<file path="src/rtl/sb_bus_arbiter.sv">
// Fixed-priority arbiter for the shared system bus (master 31 highest).
// Tracks the granted transaction, flags snoopable bursts and runs a bus watchdog.
module sb_bus_arbiter #(
    parameter int GRANT_TIMEOUT = 16,
    parameter int BUS_TIMEOUT   = 256
) (
    input  logic        clock,
    input  logic        reset,
    input  logic [31:0] busRequests,
    output logic [31:0] busGrants,
    output logic        busErrorOut,
    output logic        endTransactionOut,
    output logic        busIdle,
    output logic        snoopableBurst,
    input  logic        beginTransactionIn,
    input  logic        endTransactionIn,
    input  logic        dataValidIn,
    input  logic [1:0]  addressDataIn,
    input  logic [7:0]  burstSizeIn
);

    localparam int GW = (GRANT_TIMEOUT > 1) ? $clog2(GRANT_TIMEOUT) : 1;
    localparam int BW = (BUS_TIMEOUT > 1) ? $clog2(BUS_TIMEOUT) : 1;
    localparam logic [GW-1:0] GRANT_LAST = GW'(GRANT_TIMEOUT - 1);
    localparam logic [BW-1:0] BUS_LAST   = BW'(BUS_TIMEOUT - 1);

    typedef enum logic [1:0] {
        ST_IDLE,
        ST_GRANTED,
        ST_BUSY
    } state_t;

    state_t          r_state;
    logic [31:0]     r_grants;
    logic [GW-1:0]   r_grantCount;
    logic [BW-1:0]   r_watchdog;
    logic            r_snoop;
    logic            r_error;

    state_t          w_nextState;
    logic [31:0]     w_nextGrants;
    logic [GW-1:0]   w_nextGrantCount;
    logic [BW-1:0]   w_nextWatchdog;
    logic            w_nextSnoop;
    logic            w_nextError;
    logic [31:0]     w_pick;

    // Later (higher) indices overwrite earlier ones, so the highest requester wins.
    always_comb begin
        w_pick = '0;
        for (int i = 0; i < 32; i++) begin
            if (busRequests[i]) begin
                w_pick    = '0;
                w_pick[i] = 1'b1;
            end
        end
    end

    always_ff @(posedge clock or posedge reset) begin
        if (reset) begin
            r_state      <= ST_IDLE;
            r_grants     <= '0;
            r_grantCount <= '0;
            r_watchdog   <= '0;
            r_snoop      <= 1'b0;
            r_error      <= 1'b0;
        end else begin
            r_state      <= w_nextState;
            r_grants     <= w_nextGrants;
            r_grantCount <= w_nextGrantCount;
            r_watchdog   <= w_nextWatchdog;
            r_snoop      <= w_nextSnoop;
            r_error      <= w_nextError;
        end
    end

    always_comb begin
        w_nextState      = r_state;
        w_nextGrants     = r_grants;
        w_nextGrantCount = r_grantCount;
        w_nextWatchdog   = r_watchdog;
        w_nextSnoop      = r_snoop;
        w_nextError      = 1'b0;
        unique case (r_state)
            ST_IDLE: begin
                w_nextGrants     = '0;
                w_nextGrantCount = '0;
                w_nextWatchdog   = '0;
                if (|busRequests) begin
                    w_nextGrants = w_pick;
                    w_nextState  = ST_GRANTED;
                end
            end
            ST_GRANTED: begin
                if (beginTransactionIn) begin
                    w_nextGrants   = '0;
                    w_nextWatchdog = '0;
                    w_nextSnoop    = (addressDataIn == 2'b00) && (burstSizeIn != 8'd0);
                    w_nextState    = ST_BUSY;
                end else if (r_grantCount == GRANT_LAST) begin
                    // Master never started: withdraw silently, no bus error.
                    w_nextGrants = '0;
                    w_nextState  = ST_IDLE;
                end else begin
                    w_nextGrantCount = r_grantCount + 1'b1;
                end
            end
            ST_BUSY: begin
                w_nextGrants = '0;
                // A real end beats a coinciding watchdog expiry.
                if (endTransactionIn) begin
                    w_nextSnoop = 1'b0;
                    w_nextState = ST_IDLE;
                end else if (dataValidIn || beginTransactionIn) begin
                    w_nextWatchdog = '0;
                end else if (r_watchdog == BUS_LAST) begin
                    w_nextError = 1'b1;
                    w_nextSnoop = 1'b0;
                    w_nextState = ST_IDLE;
                end else begin
                    w_nextWatchdog = r_watchdog + 1'b1;
                end
            end
            default: begin
                w_nextState = ST_IDLE;
            end
        endcase
    end

    assign busGrants         = r_grants;
    assign busErrorOut       = r_error;
    assign endTransactionOut = r_error;
    assign busIdle           = (r_state == ST_IDLE);
    assign snoopableBurst    = r_snoop;

endmodule

</file>
<file path="config.mk">
export PLATFORM = ihp-sg13g2
export DESIGN_NAME = sb_bus_arbiter
export DESIGN_NICKNAME = d
export VERILOG_FILES = /design/src/rtl/sb_bus_arbiter.sv
export SDC_FILE = /design/constraint.sdc
export NUM_CORES = 1
export LEC_CHECK = 0
export ABC_AREA = 1
export ABC_CLOCK_PERIOD_IN_PS = 1600
export BUFFER_PORTS_ARGS = -buffer_cell sg13g2_buf_2
export CORE_MARGIN = 20
export CORE_UTILIZATION = 50
export CTS_CLUSTER_SIZE = 7
export DETAILED_ROUTE_END_ITERATION = 7
export PLACE_DENSITY = 0.76
export SYNTH_ARGS = -nofsm -noshare
export SYNTH_HDL_FRONTEND = slang
export SYNTH_SLANG_ARGS = --single-unit
</file>
<file path="constraint.sdc">
create_clock -name clock -period 1.6 [get_ports clock]
set_input_delay 0.24 -clock clock [delete_from_list [all_inputs] [get_ports clock]]
set_output_delay 0.24 -clock clock [all_outputs]
set_load 0.05 [all_outputs]
</file>
# == Yosys cells after proc, flatten, opt, wreduce, memory -nomap -nowiden ==
# Index checks and enable logic that the tools add are counted.
# word_totals
ff_bits,48
latch_bits,0
mem_bits_rw,0
mem_bits_ro,0
out_inout_bits,36
elab_cells,95
n_memories,0
# classes
addsub,2
n_mul,0
div,0
n_lt_le_gt_ge,0
eq_ne,13
shift,0
n_mux,60
bitwise,0
reduce_logical,14
# op_table
operator,n
32-bit 2-to-1 mux,34
32-bit one-hot mux with 3 select lines,1
8-bit 2-to-1 mux,4
32-bit OR reduction,1
8-bit one-hot mux with 3 select lines,1
2-bit 2-to-1 mux,6
3-bit != test (second input constant),4
4-bit AND reduction,3
1-bit 2-to-1 mux,9
8-bit by 1-bit adder with 8-bit output (second input constant),1
8-bit == test (second input constant),1
4-bit 2-to-1 mux,2
2-bit != test (second input constant),4
4-bit one-hot mux with 2 select lines,1
8-bit nonzero test,1
2-bit one-hot mux with 3 select lines,1
4-bit by 1-bit adder with 4-bit output (second input constant),1
4-bit == test (second input constant),1
2-bit zero test,2
2-bit nonzero test,2
3-bit AND reduction,1
3-bit nonzero test,1
2-bit by 1-bit == test with 1-bit output (second input constant),1
2-bit == test (second input constant),1
other kinds (5),5

# == Logic depth before layout (Yosys ltp) ==
# Gate-level depths: netlist of the first run.
# logic_depth
depth_word,34
ltp_mapped,10
ltp_nobuf,10

# == Worst setup path before layout of the first run ==
# OpenSTA, ideal clock, no wires.
# synth_path
path_type,input to register
startpoint,in busRequests[30]
endpoint,reg r_grants[12] (netlist: busGrants[12])
setup_time_ps,129
arrival_time_ps,1024
t_required_ps,1471
slack_ps,447
path_stages,7
cell_sequence,nor2_2 > nand2_2 > nor2_2 > nand4_1 > nor3_2 > nand2_1 > o21ai_1
# synth_via
elab_chain_cells,4
elab_cells_between_ends,5
cone_classes,mux (4); reduce/logical (1)
# synth_lines
item,line,rtl
"start, declared",9,"input logic [31:0] busRequests,"
"parallel branches: the longest is 2 deep, another holds 32-bit OR reduction",-,
32-bit 2-to-1 mux *,89,if (|busRequests) begin
32-bit one-hot mux with 3 select lines *,84,unique case (r_state)
"end signal, assigned",69,r_grants <= w_nextGrants;
"end, declared",34,logic [31:0] r_grants;
# Every way passes the cells marked *.
# A chain may end at the register's enable or synchronous reset.

# == Worst setup path after layout of the first run ==
# layout_path
startpoint,reg r_state[0]
endpoint,reg r_grants[8] (netlist: busGrants[8])
# layout_via
elab_chain_cells,3
elab_cells_between_ends,7
cone_classes,eq/ne (3); mux (1); reduce/logical (3)
# layout_lines
item,line,rtl
"start, declared",33,state_t r_state;
"start signal, assigned",68,r_state <= w_nextState;
"2-bit by 1-bit == test with 1-bit output, or another cell as far along",84,
3-bit != test (no source line) or 3-bit nonzero test (tied branches),-,
2-bit AND reduction (no source line),-,
# Several ways; a longest one is shown, not always the timed one.

==> flow_metrics.py, run 1 <==
metrics = {
    "routing": {
        "via_per_inst": 5.589,
        "vias": 2353,
        "wl_mm": 9.658,
        "antenna_left": 0,
        "drt_iter0_markers": 154,
        "avgRoutedWirePerCell_um": 22.94,
        "firstDrtPassIters": 4,
        "drc": 0,
    },
    "placement": {
        "port_buffers": 82,
        "post_dp_cell_area_sq_um": 5392,
        "pre_cts_slack_ns": 0.1800,
        "gp_congestion": 0.5030,
        "hpwl_mm": 8.027,
    },
    "floorplanning": {
        "die_width_um": 135.6,
        "row_count": 24,
        "start_util_pct": 53.01,
        "io_pins": 83,
        "taps": 0,
        "coreArea_sq_um": 8622,
        "fp.dieH_um": 135.6,
        "dieArea_sq_um": 18390,
    },
    "sta": {
        "fmax_mhz": 719.6,
        "rsz0062_at_grt": "no",
        "hold_violations": 0,
        "tightest_slew_ns": 0.2732,
        "finalClockSkew_ns": 0.005542,
        "slew_headroom_pct": 89.11,
        "timing.final.crit_share_pct": 86.86,
        "period_needed_ns": 1.390,
        "setup_viol_count_final": 0,
        "drv_slew": 0,
        "setup-tns-final_ns": 0,
        "drv_fanout": 0,
        "worst_slack_ns": 0.2103,
    },
    "power": {
        "powerDensity_nw_per_um2": 543.6,
        "ir_drop_uv": 5367,
        "power.leakage_uw": 0.2153,
        "power_uw": 3002,
    },
    "cts": {
        "clock_latency_ns": 0.23,
        "cts_tree": "built",
        "post-cts-setup-buffers": 0,
        "hold_buffers": 0,
        "cts_sinks": 48,
        "cts.htree.levels": 3,
        "clk_path_buf_depth": 2,
        "root_buffer": "buf_4",
        "numCtsBuffers": 9,
        "cts_resized": 0,
        "clkTransAtPathRegs_ns": 0.05,
    },
    "global_routing": {
        "grt_pass1_vias": 2436,
        "grt_antenna_before_repair": 0,
        "grt_use_total_pct": 7.317,
        "grt_max_degree": 9,
        "grt_pass1_wl_mm": 14.85,
        "grt-ovfl-total": 0,
    },
    "critical_path": {
        "critPathLaunchType": "flip-flop",
        "worstPathMaxFanout": 8,
        "critical_path_class": "flip-flop to flip-flop",
        "cp.arrival_ns": 1.48,
        "reg2reg_from": "r_state[0]",
        "rr_endpoint": "busGrants[8]",
        "reg2regPathDepth": 7,
        "endpoint_kind": "flip-flop",
        "r2r_slack_ns": 0.21,
        "crit_required_ns": 1.69,
    },
    "cells_and_area": {
        "nets": 470,
        "area_growth_pct": 20.84,
        "drive_gt1_share_pct": 24.94,
        "n_fill_cell": 463,
        "antenna_cells": 0,
        "final_area_sq_um": 5523,
    },
    "worst_hold_path": {
        "hold_path_class": "input pin to flip-flop",
        "hold_depth": 2,
        "min_from": "endTransactionIn",
        "min_to": "busErrorOut",
    },
    "yosys": {
        "synth_top_area_share_pct": 51.45,
        "post_synth_instance_area_sq_um": 4570,
        "yosys_warnings": 1,
        "ys_seq_area_share_pct": 51.45,
        "ys_types": 25,
        "yosys-top-cells-area": "dfrbpq_1 51%, nand2_1 10%, nor2_1 5.6%",
        "synth_top_area_cell": "dfrbpq_1",
        "synthesis.nets": 365,
        "syn_avg_cell_area_sq_um": 14.37,
        "ys_seq_elements": 48,
        "postSynthCellCount": 318,
    },
    "flow_run": {
        "cap_violations": 0,
    },
    "outcome": {
        "status": "finished clean",
    },
}
[metrics by stage]
step	instances	hold WS, ns	utilization [%]
after floorplan	318	0.2747	-
after global placement	412	0.2765	62.54
after detailed placement	412	0.2807	62.54
after CTS	421	0.1454	64.06
after global routing	421	0.1366	64.06
final	421	0.1505	64.06
[metal layers]
layer,part of all wire (%),track usage [%],routed length (um)
Metal2,53,18.17,5096
Metal4,2.1,0.3385,207
Metal3,45,11.59,4354
Metal5,0,0,0
[placed cells by master, fill, tap and decap left out, drive strengths merged]
cell type | netlist | routed
a21o | 3 | 3
a21oi | 4 | 4
and2 | 3 | 3
and3 | 1 | 1
buf | 8 | 111
dfrbpq | 48 | 48
inv | 43 | 43
nand2 | 68 | 68
nand2b | 5 | 5
nand3 | 23 | 23
nand3b | 8 | 8
nand4 | 5 | 5
nor2 | 38 | 38
nor2b | 4 | 4
nor3 | 21 | 21
nor4 | 8 | 8
o21ai | 28 | 28
[where the power goes]
part / total, uW / switching (uW) / internal, uW
clock: 461 / 254 / 207
sequential: 1830 / 54.5 / 1770
combinational: 713 / 506 / 207
[critical path, stage by stage (launching register included)]
cell and delay [ns]:
dfrbpq_1 0.25, nor2b_1 0.18, nand2b_1 0.16, nor2_1 0.15, a21oi_2 0.11, buf_1 0.17, buf_1 0.14, o21ai_1 0.10
[cell usage after synthesis]
cell / number
nor3_2: 2
nand2_1: 63
nand3_1: 23
nand3b_1: 8
nor2b_2: 1
nor3_1: 19
o21ai_1: 28
nor2_2: 3
nor2_1: 35
buf_1: 5
inv_1: 42
a21o_1: 3
inv_2: 1
and2_1: 3
a21oi_1: 3
dfrbpq_1: 48
buf_4: 1
buf_2: 2
a21oi_2: 1
nor4_1: 8
nor2b_1: 3
nand2_2: 5
nand4_1: 5
nand2b_1: 5
and3_1: 1
[how the worst max path moves through the flow]
stage	start	to	slack, ns
3_3_place_gp	busRequests[23]	busGrants[2]	0.21
5_1_grt	r_state[0]	busGrants[17]	0.06
6_report	r_state[0]	busGrants[8]	0.21
4_1_cts	r_state[0]	busGrants[8]	0.22
2_1_floorplan	reset	busErrorOut	0.31
3_5_place_dp	busRequests[23]	busGrants[3]	0.18
[cell type report]
cell class                 count  area, sq um  area share (%)
sequential                    48         2351           42.58
multi-input combinational    219         1914           34.66
timing repair buffer         102        890.9           16.13
inverter                      43        235.9           4.271
clock buffer                   9        130.6           2.365
[state kept, by name, summed over array words and instances (netlist names)]
name,cells
r_grantCount,4
busErrorOut,1
r_state,2
busGrants,32
r_watchdog,8
snoopableBurst,1
[cell families after synthesis]
logic type	Yosys count	synth area share [%]
AOI/OAI and AO/OA	35	7.304
buffers and inverters	51	6.669
DFF	48	51.45
and+or+nand+nor	184	34.58
Power figures use the tool's default switching activity.
==> run 2: changes to the inputs <==
Settings changed: CAP_MARGIN set to 5, SETUP_SLACK_MARGIN set to 0.5.
==> run 2 against run 1 <==
Effect of this change: cell area grew 16%; clock skew decreased by 0.00073 ns; highest routed layer unchanged; core utilization up 10 points; hold slack got worse by 0.014 ns.
==> flow_metrics.py, run 2 (synthesis results as in run 1) <==
metrics = {
    "global_routing": {
        "grt_antenna_before_repair": 0,
        "grt_pass1_wl_mm": 16.02,
        "grt_max_degree": 9,
        "grt_pass1_vias": 2552,
        "grt-ovfl-total": 0,
        "grt_use_total_pct": 7.953,
    },
    "floorplanning": {
        "row_count": 24,
        "dieArea_sq_um": 18390,
        "io_pins": 83,
        "start_util_pct": 53.01,
        "taps": 0,
        "fp.dieH_um": 135.6,
        "coreArea_sq_um": 8622,
        "die_width_um": 135.6,
    },
    "sta": {
        "fmax_mhz": 876.5,
        "setup-tns-final_ns": 0,
        "holdWs_ns": 0.1364,
        "setup_viol_count_final": 0,
        "worst_slack_ns": 0.4592,
        "timing.final.crit_share_pct": 71.30,
        "rsz0062_at_grt": "yes",
        "finalClockSkew_ns": 0.004817,
        "drv_fanout": 0,
        "drv_slew": 0,
        "hold_violations": 0,
        "tightest_slew_ns": 0.2536,
        "slew_headroom_pct": 89.88,
        "period_needed_ns": 1.141,
    },
    "cells_and_area": {
        "largest_register_ffs": 32,
        "drive_gt1_share_pct": 36.00,
        "layout.cells.non_filler": 475,
        "n_fill_cell": 399,
        "final_cell_mix": "86 x buf_2, 57 x buf_1, 48 x nand2_1, 42 x dfrbpq_1, 37 x inv_1",
        "utilization_pct": 74.33,
        "antenna_cells": 0,
        "mostFrequentLayoutCell": "buf_2",
        "nets": 517,
        "area_growth_pct": 40.21,
    },
    "placement": {
        "pre_cts_slack_ns": 0.2009,
        "dp_cells": 413,
        "gp_congestion": 0.5115,
        "hpwl_mm": 8.100,
        "port_buffers": 82,
    },
    "routing": {
        "wl_mm": 11.57,
        "drc": 0,
        "antenna_left": 0,
        "via_per_inst": 5.632,
        "drt_iter0_markers": 173,
        "avgRoutedWirePerCell_um": 24.36,
        "vias": 2675,
        "firstDrtPassIters": 4,
    },
    "cts": {
        "root_buffer": "buf_4",
        "cts_sinks": 48,
        "hold_buffers": 0,
        "clk_path_buf_depth": 2,
        "cts_tree": "built",
        "cts.htree.levels": 3,
        "clock_latency_ns": 0.24,
        "numCtsBuffers": 9,
        "clkTransAtPathRegs_ns": 0.05,
    },
    "critical_path": {
        "crit_required_ns": 1.72,
        "worstPathMaxFanout": 2,
        "endpoint_kind": "flip-flop",
        "critical_path_class": "flip-flop to flip-flop",
        "critPathLaunchType": "flip-flop",
        "cp.arrival_ns": 1.26,
    },
    "outcome": {
        "status": "finished clean",
    },
    "power": {
        "ir_drop_uv": 5907,
        "powerDensity_nw_per_um2": 579.5,
        "power.leakage_uw": 0.1807,
    },
    "flow_run": {
        "cap_violations": 0,
    },
    "worst_hold_path": {
        "hold_path_class": "input pin to flip-flop",
    },
}
## run 2: per-layer routing
layer | track usage, % | wire [um] | vias to the layer above
Metal5 | 0 | 0 | -
Metal4 | 0 | 492 | 0
Metal3 | 11.98 | 4650 | 86
Metal2 | 20.93 | 6427 | 1202
Metal1 | - | - | 1387
## run 2: critical path, stage by stage, from the launching register on
cell,delay (ns)
dfrbpq_2,0.19
inv_1,0.05
nor3_2,0.11
nand3_1,0.12
buf_1,0.09
buf_1,0.06
buf_1,0.06
buf_1,0.07
inv_2,0.04
nor2_2,0.03
nor3_2,0.06
nand3_1,0.09
nand2_1,0.05
## run 2: final timing paths
path,start,end,slack (ns),cells past startpoint
max in group asynchronous,reset,busGrants[12],0.84,4
worst max register to register,r_watchdog[2],r_watchdog[6],0.46,12
worst min register to register,busGrants[12],busGrants[12],0.29,2
worst max-delay path,r_watchdog[2],r_watchdog[6],0.46,12
min in group asynchronous,reset,busGrants[30],0.27,2
worst min-delay path,endTransactionIn,busErrorOut,0.14,2
## run 2: layout make-up
cell class | count | area [sq um] | share of cell area, %
Sequential cell | 48 | 2362 | 36.86
Inverter | 43 | 248.6 | 3.879
Multi-Input combinational cell | 219 | 2107 | 32.87
Timing Repair Buffer | 149 | 1510 | 23.56
Clock buffer | 16 | 181.4 | 2.831
## run 2: what timing repair did
action,CTS,global route
setup endpoints to repair,45,44
setup buffers,32,14
pin swaps,16,21
resized for setup,25,47
## run 2: stage by stage
step	instance area, sq um	total power, uW
floorplan	4581	2332
global placement	5443	2606
detailed placement	5443	2630
CTS	5973	3323
global route	6408	3866
finish	6408	3714
## run 2: report_power, final
group	switching (uW)	internal, uW
sequential	43.5	1780
combinational	713	648
clock	272	256
total	1030	2690
==> run 3: changes to the inputs <==
Settings changed: ABC_CLOCK_PERIOD_IN_PS 1600 to 1020, CORE_UTILIZATION 50 to 47, PLACE_DENSITY 0.76 to 0.75.
Clock period 1.6 ns to 1.02 ns, I/O delays scaled along.
==> run 3 against run 2 <==
Effect of this change: the flow now finishes with violations (negative setup slack); global-route usage grew 0.97 points; combinational power up 110%; core utilization grew 9.3 points; final cell count rose by 16%; clock power up 52%; critical path type unchanged; largest cell class is now non-clock buffers; highest routed layer is now Metal5.
==> flow_metrics.py, run 3 (synthesis results as in run 1) <==
metrics = {
    "power": {
        "power.leakage_uw": 0.1802,
        "power_uw": 6613,
        "powerDensity_nw_per_um2": 849.9,
        "ir_drop_uv": 11400,
    },
    "placement": {
        "hpwl_mm": 8.690,
        "gp_congestion": 0.5582,
        "post_dp_cell_area_sq_um": 6044,
        "port_buffers": 82,
    },
    "sta": {
        "timing.final.crit_share_pct": 117.2,
        "period_needed_ns": 1.195,
        "drv_fanout": 0,
        "finalClockSkew_ns": 0.009010,
        "hold_violations": 0,
        "rsz0062_at_grt": "yes",
        "slew_headroom_pct": 90.29,
        "worst_slack_ns": -0.1751,
        "setup_viol_count_final": 39,
        "tightest_slew_ns": 0.2434,
        "fmax_mhz": 836.7,
        "drv_slew": 0,
    },
    "routing": {
        "drt_iter0_markers": 204,
        "vias": 2967,
        "wl_metal2_mm": 7.086,
        "drc": 0,
        "wl_metal3_mm": 5.281,
        "avgRoutedWirePerCell_um": 23.48,
        "antenna_left": 0,
        "wl_mm": 12.99,
        "firstDrtPassIters": 4,
        "via_per_inst": 5.365,
        "route.metal4.wl_um": 587,
    },
    "cells_and_area": {
        "final_area_sq_um": 7780,
        "nets": 597,
        "final_cell_mix": "120 x buf_1, 55 x buf_2, 52 x nand2_1, 52 x buf_8, 41 x dfrbpq_2",
        "largest_register_ffs": 32,
        "drive_gt1_share_pct": 41.05,
        "antenna_cells": 0,
        "area_growth_pct": 70.23,
        "mostFrequentLayoutCell": "buf_1",
    },
    "floorplanning": {
        "dieArea_sq_um": 19210,
        "fp.dieH_um": 138.6,
        "taps": 0,
        "io_pins": 83,
        "row_count": 25,
        "coreArea_sq_um": 9299,
        "die_width_um": 138.6,
        "start_util_pct": 49.15,
    },
    "global_routing": {
        "grt_pass1_vias": 2937,
        "grt_max_degree": 9,
        "grt_pass1_wl_mm": 19.26,
        "grt_use_total_pct": 8.926,
        "grt-ovfl-total": 0,
        "grt_antenna_before_repair": 0,
    },
    "critical_path": {
        "endpoint_kind": "flip-flop",
        "critPathMaxStageDelay_ns": 0.22,
        "critPathLaunchType": "flip-flop",
        "critPathBufInv": 3,
        "slowest_stage": "nor3_2",
        "cp_cell_sequence": "nor2b_2, buf_1, nor2_2, inv_2, nor3_2, buf_1, nand3_1, o21ai_1",
        "critical_path_class": "flip-flop to flip-flop",
        "cp_common_cell": "buf_1",
        "cp.arrival_ns": 1.29,
        "worstPathMaxFanout": 5,
        "crit_required_ns": 1.12,
        "critPathTopFamily": "simple AND/OR/NAND/NOR gates",
    },
    "cts": {
        "root_buffer": "buf_4",
        "cts_sinks": 48,
        "cts.htree.levels": 3,
        "clk_path_buf_depth": 2,
        "cts_tree": "built",
        "numCtsBuffers": 9,
        "clock_latency_ns": 0.24,
        "hold_buffers": 0,
        "clkTransAtPathRegs_ns": 0.05,
    },
    "worst_hold_path": {
        "hold_path_class": "input pin to flip-flop",
    },
    "flow_run": {
        "cap_violations": 0,
    },
    "outcome": {
        "violations": "negative setup slack",
        "status": "finished, violations left",
    },
}
run 3: worst paths after layout:
kind | endpoint | slack (ns) | start | cells past startpoint
worst max-delay path | busGrants[5] | -0.18 | r_state[0] | 8
worst min-delay path | busErrorOut | 0.06 | endTransactionIn | 2
worst max register to register | busGrants[5] | -0.18 | r_state[0] | 8
worst min register to register | busGrants[18] | 0.31 | busGrants[18] | 2
max in group asynchronous | busGrants[26] | 0.56 | reset | 4
min in group asynchronous | busGrants[31] | 0.15 | reset | 2
run 3: layout make-up:
cell class | instances | area, sq um
Clock buffer | 14 | 166.9
Fill cell | 328 | 1519
Inverter | 43 | 266.7
Multi-Input combinational cell | 219 | 2136
Sequential cell | 48 | 2426
Timing Repair Buffer | 229 | 2785
run 3: per-stage QoR:
stage               hold WS, ns  setup TNS (ns)  setup WS [ns]  cells  utilization (%)
floorplan                0.2117          -1.699        -0.1056    318                -
global placement         0.2777          -1.808       -0.09946    473            65.00
detailed placement       0.2791          -2.501        -0.1539    473            65.00
CTS                     0.03490          -1.642       -0.08095    527            79.73
global route            0.02575          -6.007        -0.2441    553            83.67
finish                  0.05552          -2.734        -0.1751    553            83.67
run 3: worst register-to-register path, stage delays in order, from the launching register on:
cell and delay, ns:
dfrbpq_2 0.19, nor2b_2 0.09, buf_1 0.07, nor2_2 0.12, inv_2 0.07, nor3_2 0.22, buf_1 0.13, nand3_1 0.07
o21ai_1 0.10
run 3: layer usage:
metal,part of all wire [%],vias to the layer above,GRT usage [%]
Metal1,-,1543,-
Metal2,55,1327,23.48
Metal3,41,92,13.26
Metal4,4.5,5,0.2899
Metal5,0.23,-,0
run 3: power breakdown:
part,switching (uW),total [uW],internal (uW)
sequential,86.4,2900,2820
clock,423,803,380
combinational,1290,2910,1620
total,1800,6610,4810
run 3: repair_timing:
item,4_1_cts,5_1_grt
pin swaps,22,21
hold endpoints to repair,0,0
resized for setup,153,24
setup endpoints to repair,84,84
setup buffers,40,26
